File: src/rtl/uart_pkg.sv
// ---------------------------------------------------------------------------
// uart_pkg
// Constants and types shared by both ends of the UART link (uart_tx and
// uart_rx). Keeping the baud arithmetic and frame shape in one place means
// the two ends cannot drift apart.
//   BASE_FREQ       clk frequency in Hz
//   BAUDRATE        line bit rate
//   COUNTS_PER_BIT  clk cycles per line bit (integer division)
//   FRAME_BITS      start + 8 data + parity + stop
//   rx_state_t      receiver FSM state encoding
//   even_parity()   parity bit that makes the set-bit count even
// ---------------------------------------------------------------------------
package uart_pkg;

    localparam int BASE_FREQ      = 50_000_000;
    localparam int BAUDRATE       = 115_200;
    localparam int COUNTS_PER_BIT = BASE_FREQ / BAUDRATE;
    localparam int DATA_BITS      = 8;
    localparam int FRAME_BITS     = 11;

    typedef enum logic [2:0] {
        RX_IDLE,
        RX_START,
        RX_DATA,
        RX_PARITY,
        RX_STOP
    } rx_state_t;

    // Parity bit the transmitter appends so data plus parity has an even
    // number of ones.
    function automatic logic even_parity(input logic [DATA_BITS-1:0] d);
        return ^d;
    endfunction

endpackage

File: src/rtl/uart_rx_if.sv
// ---------------------------------------------------------------------------
// uart_rx_if
// Signal bundle between the UART receiver and its environment.
//   serial_in   asynchronous RX line, idles high
//   data_out    last received byte
//   data_valid  one-clk pulse per completed frame
//   parity_err  parity mismatch on the last frame
//   frame_err   stop bit sampled low on the last frame
// Modports:
//   master  the receiver itself (consumes the line, drives the byte/status)
//   slave   the surrounding logic (drives the line, consumes the byte/status)
// ---------------------------------------------------------------------------
interface uart_rx_if;

    logic       serial_in;
    logic [7:0] data_out;
    logic       data_valid;
    logic       parity_err;
    logic       frame_err;

    modport master (
        input  serial_in,
        output data_out,
        output data_valid,
        output parity_err,
        output frame_err
    );

    modport slave (
        output serial_in,
        input  data_out,
        input  data_valid,
        input  parity_err,
        input  frame_err
    );

endinterface

File: src/rtl/uart_sync.sv
// ---------------------------------------------------------------------------
// uart_sync
// N-flop synchronizer for an asynchronous single-bit input. Every flop
// resets to RST_VAL so an idle-high line does not look like a falling edge
// while reset is released.
//   clk  system clock
//   rst  asynchronous active-low reset
//   d    asynchronous input
//   q    synchronized output (N clk of latency)
// ---------------------------------------------------------------------------
module uart_sync #(
    parameter int   N       = 2,
    parameter logic RST_VAL = 1'b1
) (
    input  logic clk,
    input  logic rst,
    input  logic d,
    output logic q
);

    logic [N-1:0] sync_ff;

    // NOTE: flops are written with <= so every stage samples the value the
    // previous stage held before this edge; = would collapse the chain.
    always_ff @(posedge clk or negedge rst) begin
        if (!rst) begin
            sync_ff <= {N{RST_VAL}};
        end else begin
            sync_ff <= {sync_ff[N-2:0], d};
        end
    end

    assign q = sync_ff[N-1];

endmodule

File: src/rtl/uart_rx.sv
// ---------------------------------------------------------------------------
// uart_rx
// UART receiver: 1 start, 8 data (LSB first), 1 even-parity, 1 stop bit.
// The line is synchronized, a falling edge starts a frame, the start bit is
// re-checked at its centre and every following bit is sampled one bit period
// later, i.e. at its centre. Each completed frame (including bad ones)
// updates data_out and both flags and pulses data_valid for one clk.
//   clk             system clock
//   rst             asynchronous active-low reset
//   bus.serial_in   RX line (asynchronous, idles high)
//   bus.data_out    last received byte, held until the next frame completes
//   bus.data_valid  one-clk pulse per completed frame
//   bus.parity_err  parity mismatch on the last frame
//   bus.frame_err   stop bit sampled low on the last frame
// ---------------------------------------------------------------------------
module uart_rx #(
    parameter int BASE_FREQ      = uart_pkg::BASE_FREQ,
    parameter int BAUDRATE       = uart_pkg::BAUDRATE,
    parameter int COUNTS_PER_BIT = BASE_FREQ / BAUDRATE,
    parameter int HALF_BIT       = COUNTS_PER_BIT / 2
) (
    input  logic     clk,
    input  logic     rst,
    uart_rx_if.master bus
);

    import uart_pkg::rx_state_t;
    import uart_pkg::RX_IDLE;
    import uart_pkg::RX_START;
    import uart_pkg::RX_DATA;
    import uart_pkg::RX_PARITY;
    import uart_pkg::RX_STOP;
    import uart_pkg::even_parity;

    // One extra count is needed in RX_STOP to register the frame the cycle
    // after the stop bit is sampled.
    localparam int CNT_W = $clog2(COUNTS_PER_BIT + 1);

    localparam logic [CNT_W-1:0] HALF_LAST = CNT_W'(HALF_BIT - 1);
    localparam logic [CNT_W-1:0] BIT_LAST  = CNT_W'(COUNTS_PER_BIT - 1);
    localparam logic [CNT_W-1:0] BIT_END   = CNT_W'(COUNTS_PER_BIT);

    logic rx_s;
    logic rx_d;

    rx_state_t        state_q, state_d;
    logic [CNT_W-1:0] cnt_q, cnt_d;
    logic [2:0]       idx_q, idx_d;
    logic [7:0]       shift_q, shift_d;
    logic             par_q, par_d;
    logic             stop_q, stop_d;
    logic [7:0]       data_q, data_d;
    logic             dv_q, dv_d;
    logic             pe_q, pe_d;
    logic             fe_q, fe_d;

    uart_sync #(.N(2), .RST_VAL(1'b1)) u_sync (
        .clk (clk),
        .rst (rst),
        .d   (bus.serial_in),
        .q   (rx_s)
    );

    // Edge-detect register; resets high to match the idle line.
    always_ff @(posedge clk or negedge rst) begin
        if (!rst) begin
            rx_d <= 1'b1;
        end else begin
            rx_d <= rx_s;
        end
    end

    always_ff @(posedge clk or negedge rst) begin
        if (!rst) begin
            state_q <= RX_IDLE;
            cnt_q   <= '0;
            idx_q   <= '0;
            shift_q <= '0;
            par_q   <= 1'b0;
            stop_q  <= 1'b1;
            data_q  <= '0;
            dv_q    <= 1'b0;
            pe_q    <= 1'b0;
            fe_q    <= 1'b0;
        end else begin
            state_q <= state_d;
            cnt_q   <= cnt_d;
            idx_q   <= idx_d;
            shift_q <= shift_d;
            par_q   <= par_d;
            stop_q  <= stop_d;
            data_q  <= data_d;
            dv_q    <= dv_d;
            pe_q    <= pe_d;
            fe_q    <= fe_d;
        end
    end

    always_comb begin
        // NOTE: every signal gets a hold/default value first so no path
        // through the case below leaves one unassigned (which would infer a
        // latch).
        state_d = state_q;
        cnt_d   = cnt_q;
        idx_d   = idx_q;
        shift_d = shift_q;
        par_d   = par_q;
        stop_d  = stop_q;
        data_d  = data_q;
        pe_d    = pe_q;
        fe_d    = fe_q;
        dv_d    = 1'b0;

        case (state_q)
            RX_IDLE: begin
                cnt_d = '0;
                idx_d = '0;
                // Edge, not level: a line stuck low cannot retrigger.
                if (rx_d && !rx_s) begin
                    state_d = RX_START;
                end
            end

            RX_START: begin
                if (cnt_q == HALF_LAST) begin
                    cnt_d   = '0;
                    // High at the start-bit centre means a glitch.
                    state_d = rx_s ? RX_IDLE : RX_DATA;
                end else begin
                    cnt_d = cnt_q + CNT_W'(1);
                end
            end

            RX_DATA: begin
                if (cnt_q == BIT_LAST) begin
                    cnt_d          = '0;
                    shift_d[idx_q] = rx_s;
                    idx_d          = idx_q + 3'd1;
                    if (idx_q == 3'd7) begin
                        state_d = RX_PARITY;
                    end
                end else begin
                    cnt_d = cnt_q + CNT_W'(1);
                end
            end

            RX_PARITY: begin
                if (cnt_q == BIT_LAST) begin
                    cnt_d   = '0;
                    par_d   = rx_s;
                    state_d = RX_STOP;
                end else begin
                    cnt_d = cnt_q + CNT_W'(1);
                end
            end

            RX_STOP: begin
                if (cnt_q == BIT_END) begin
                    // Leaving at mid-stop-bit keeps back-to-back frames.
                    data_d  = shift_q;
                    pe_d    = even_parity(shift_q) ^ par_q;
                    fe_d    = ~stop_q;
                    dv_d    = 1'b1;
                    cnt_d   = '0;
                    state_d = RX_IDLE;
                end else begin
                    if (cnt_q == BIT_LAST) begin
                        stop_d = rx_s;
                    end
                    cnt_d = cnt_q + CNT_W'(1);
                end
            end

            default: begin
                state_d = RX_IDLE;
                cnt_d   = '0;
                idx_d   = '0;
            end
        endcase
    end

    assign bus.data_out   = data_q;
    assign bus.data_valid = dv_q;
    assign bus.parity_err = pe_q;
    assign bus.frame_err  = fe_q;

endmodule
File: src/flat_wrapper.sv
// flat-port wrapper written by rule: the top's interface ports become plain ports
module uart_rx_flat import uart_pkg::rx_state_t; import uart_pkg::RX_IDLE; import uart_pkg::RX_START; import uart_pkg::RX_DATA; import uart_pkg::RX_PARITY; import uart_pkg::RX_STOP; import uart_pkg::even_parity;
#(
    parameter int BASE_FREQ      = uart_pkg::BASE_FREQ,
    parameter int BAUDRATE       = uart_pkg::BAUDRATE,
    parameter int COUNTS_PER_BIT = BASE_FREQ / BAUDRATE,
    parameter int HALF_BIT       = COUNTS_PER_BIT / 2
)
  (clk, rst, bus_serial_in, bus_data_out, bus_data_valid, bus_parity_err, bus_frame_err);
  uart_rx_if bus_i ();
  input  logic clk;
  input  logic rst;
  input wire logic [$bits(bus_i.serial_in)-1:0] bus_serial_in;
  output wire logic [$bits(bus_i.data_out)-1:0] bus_data_out;
  output wire logic [$bits(bus_i.data_valid)-1:0] bus_data_valid;
  output wire logic [$bits(bus_i.parity_err)-1:0] bus_parity_err;
  output wire logic [$bits(bus_i.frame_err)-1:0] bus_frame_err;
  assign bus_i.serial_in = bus_serial_in;
  assign bus_data_out = bus_i.data_out;
  assign bus_data_valid = bus_i.data_valid;
  assign bus_parity_err = bus_i.parity_err;
  assign bus_frame_err = bus_i.frame_err;
  uart_rx #(.BASE_FREQ(BASE_FREQ), .BAUDRATE(BAUDRATE), .COUNTS_PER_BIT(COUNTS_PER_BIT), .HALF_BIT(HALF_BIT)) u_core (.clk(clk), .rst(rst), .bus(bus_i));
endmodule
File: config.mk
export PLATFORM = asap7
export DESIGN_NAME = uart_rx_flat
export DESIGN_NICKNAME = d
export VERILOG_FILES = /design/src/rtl/uart_pkg.sv /design/src/rtl/uart_rx_if.sv /design/src/rtl/uart_sync.sv /design/src/rtl/uart_rx.sv /design/src/flat_wrapper.sv
export SDC_FILE = /design/constraint.sdc
export NUM_CORES = 1
export LEC_CHECK = 0
export BUFFER_PORTS_ARGS = -buffer_cell BUFx4_ASAP7_75t_R
export CAP_MARGIN = 20
export CORE_MARGIN = 1
export CORE_UTILIZATION = 30
export CORNER = WC
export DETAILED_ROUTE_END_ITERATION = 10
export GPL_TIMING_DRIVEN = 1
export PLACE_DENSITY = 0.48
export SYNTH_ARGS = -nofsm -noshare
export SYNTH_HDL_FRONTEND = slang
export SYNTH_SLANG_ARGS = --single-unit
File: constraint.sdc
# times in ps, capacitances in fF
create_clock -name clk -period 440 [get_ports clk]
set_input_delay 0 -clock clk [delete_from_list [all_inputs] [get_ports clk]]
set_output_delay 0 -clock clk [all_outputs]
set_load 10 [all_outputs]
==> flow_summary.toml <==
[floorplanning]
ioPinCount = 14
start_util_pct = 30.77
die-area_sq_um = 141.6
rows = 36
die_w_microns = 11.90
chipHeight_microns = 11.90
core_sq_um = 95.53

[detailed_routing]
wl_microns = 515
drtPass1Iterations = 3
wl_m4_microns = 27
drcViolationCount = 0
route.m3.wl_microns = 273
drt_iter0_drc = 34
routedWlPerCell_microns = 1.423
ant_nets = 0
via_per_inst = 5.506
m2_length_microns = 206
vias = 1993

[synth]
synth-seq-cells = 39
synth.cell_area_sq_um = 29.39
synth_area_per_cell_sq_um = 0.1470
netlist_instances = 200
yosys-top-cells-area = "DFFASRHQNx1, OA21x2, NAND2x1"
yosys.area.top_type_share_pct = 50.30
yosys_warnings = 1
synth_largest_area_cell = "DFFASRHQNx1"
yosysUniqueCellTypes = 25
synth-seq-area-share_pct = 50.30

[timing]
fin_skew_ps = 6.908
whs_ps = 12.69
hold_viol = 0
maxSlewViolCount = 0
setup_viol = 11
period_share_pct = 102.8
max_freq_mhz = 2211
tightestPinTransition_ps = 99.34
rsz0062_at_grt = "true"
min_period_ps = 452.3
worst_slack_ps = -12.30
slew_headroom_pct = 68.96

[clock_tree]
clkSinkCount = 39
cts_tree = "done"
numCtsBuffers = 5
clockRootBuffer = "BUFx2"
htreeDepth = 2
clkTransAtPathRegs_ps = 55
clockBufferDepth = 2
clk_latency_ps = 78

[pwr]
swShare_pct = 35.11
ir_worst_vdd_uv = 2071
p_switching_uw = 55.04
power.leakage_uw = 0.4410
p_int_uw = 101.3
p_clk_share_pct = 31.1
p_per_area_nw_per_um2 = 4140
seqPwrFrac_pct = 36.5
combPwrFrac_pct = 32.4

[critical_path]
cp-start-kind = "flop"
rrSetupSlack_ps = -12
crit_required_ps = 492
crit_fanout = 5
arrival_ps = 504
reg2reg_depth = 7
rr_endpoint = "u_core.par_q$_DFFE_PN0P_"
endpoint_kind = "flop"
critical_path_class = "flop to flop"
r2r_start = "u_core.cnt_q[4]$_DFF_PN0_"

[cells_and_area]
fillers = 502
layout-drive-gt1-share_pct = 37.24
final_core_util_pct = 39.64
syn_to_final_growth_pct = 28.82
diodes = 0
fin_nets = 292

[run]
maxCapViolations = 0

[global_routing]
grt_max_degree = 40
grt_pass1_wl_microns = 849
grt_usage_pct = 4.691
globalRouteOverflowTotal = 0
grt_pass1_vias = 1882

[outcome]
violations = "negative setup slack"
outcome = "finished, violations left"

[place]
place_congestion = 0.5413
hpwl_microns = 364.2
numPortBuffers = 13

[hold_path]
min_path_type = "primary input to async pin"
## flip-flops by register name, indices dropped and copies added (netlist names)
| register | cells |
|---|---|
| u_core.bus.data_valid | 1 |
| u_core.bus.parity_err | 1 |
| u_core.bus.frame_err | 1 |
| u_core.idx_q | 3 |
| u_core.u_sync.sync_ff | 2 |
| u_core.shift_q | 8 |
| u_core.rx_d | 1 |
| u_core.cnt_q | 9 |
| u_core.bus.data_out | 8 |
| u_core.state_q | 3 |
| u_core.stop_q | 1 |
| u_core.par_q | 1 |
## cells in the final DEF (no fill, tap or decap), types with 4 or more instances in the layout
master / synthesis / layout
BUFx2: 8 / 39
XNOR2x2: 6 / 6
AND4x1: 7 / 7
DFFASRHQNx1: 39 / 39
BUFx4: 0 / 13
AND3x1: 12 / 12
OR3x1: 14 / 13
AND2x2: 7 / 7
XOR2x2: 4 / 4
NAND2x1: 22 / 22
TIEHIx1: 1 / 39
OA21x2: 22 / 22
OR2x2: 4 / 4
INVx1: 24 / 24
NOR2x1: 9 / 8
AO21x1: 6 / 6
BUFx6f: 1 / 4
## layer usage
metal  vias up  GRT usage [%]  share of wire (%)
M4           8          1.591                5.2
M1         798              -                  -
M5           0          1.108                1.4
M6           0              0                  0
M3          49          9.940                 53
M2        1138          10.17                 40
M7           -              0                  0
## layout make-up
| class | instances | area (sq um) | share of cell area [%] |
|---|---|---|---|
| clock buffers | 8 | 0.7873 | 2.079 |
| inverters | 24 | 1.050 | 2.772 |
| multi-input cells | 127 | 12.86 | 33.96 |
| flip-flops and latches | 39 | 14.78 | 39.04 |
| well taps | 72 | 2.100 | 5.545 |
| tie cells | 39 | 1.706 | 4.505 |
| repair buffers | 53 | 4.578 | 12.09 |
## power by group through the flow
stage               Clock (uW)  Combinational (uW)  Sequential (uW)
global route              52.6                53.8             57.6
CTS                       50.1                51.0             57.3
detailed placement           0                49.2             59.0
finish                    48.7                50.8             57.3
floorplan                    0                38.3             58.9
global placement             0                49.4             59.1
## worst max path at each step
stage                              start                       endpoint  cells after the start
2_1_floorplan  u_core.cnt_q[4]$_DFF_PN0_  u_core.state_q[1]$_DFFE_PN0P_                      7
3_3_place_gp   u_core.cnt_q[5]$_DFF_PN0_  u_core.shift_q[5]$_DFFE_PN0P_                      7
3_5_place_dp   u_core.cnt_q[5]$_DFF_PN0_  u_core.shift_q[5]$_DFFE_PN0P_                      7
4_1_cts        u_core.cnt_q[4]$_DFF_PN0_  u_core.shift_q[5]$_DFFE_PN0P_                      7
5_1_grt        u_core.cnt_q[4]$_DFF_PN0_       u_core.par_q$_DFFE_PN0P_                      7
6_report       u_core.cnt_q[4]$_DFF_PN0_       u_core.par_q$_DFFE_PN0P_                      7
## synth_stat cells
master and number:
AO21x1 6, NOR2x1 9, OR2x2 4, OAI21x1 3
AO32x1 1, OR3x1 14, AND2x2 7, DFFASRHQNx1 39
TIEHIx1 1, OR5x1 2, AND3x1 12, AOI21x1 1
OA21x2 22, OA211x2 1, AO221x1 1, BUFx6f 1
AND4x1 7, NOR3x1 2, OA22x2 1, BUFx2 8
INVx1 24, OR4x1 2, NAND2x1 22, XOR2x2 4
XNOR2x2 6
## what timing repair did
action,4_1_cts,5_1_grt
setup buffers,1,0
endpoints found under the hold margin,40,0
hold buffers,8,0
pin swaps,8,5
gates cloned,0,2
setup endpoints to repair,21,22
## critical path: stages, from the launching register on
cell and delay [ps]:
DFFASRHQNx1 101, OR2x2 44, OR5x1 70, OR3x1 55, BUFx6f 32, OR4x1 68
NAND2x1 21, OA21x2 34
## per-stage QoR
stage	cell area, sq um	cells	total power (uW)	setup WS [ps]	TNS, ps
floorplan	31.08	238	97.22	-55.06	-152.7
global placement	36.03	343	108.5	-15.64	-102.9
detailed placement	36.03	343	108.1	-20.63	-131.3
CTS	37.56	360	158.5	-13.90	-82.87
global route	37.86	362	164.0	-28.07	-249.9
finish	37.86	362	156.8	-12.30	-79.67
## logic make-up after synthesis
logic type      after synthesis  share of synthesized area (%)
compound gates               36                          12.80
xor+xnor                     10                          5.456
buf+inv                      33                          6.052
flops                        39                          50.30
other cells                   1                         0.1488
simple gates                 81                          25.25
Note: power is estimated with default switching activity, not from simulation.
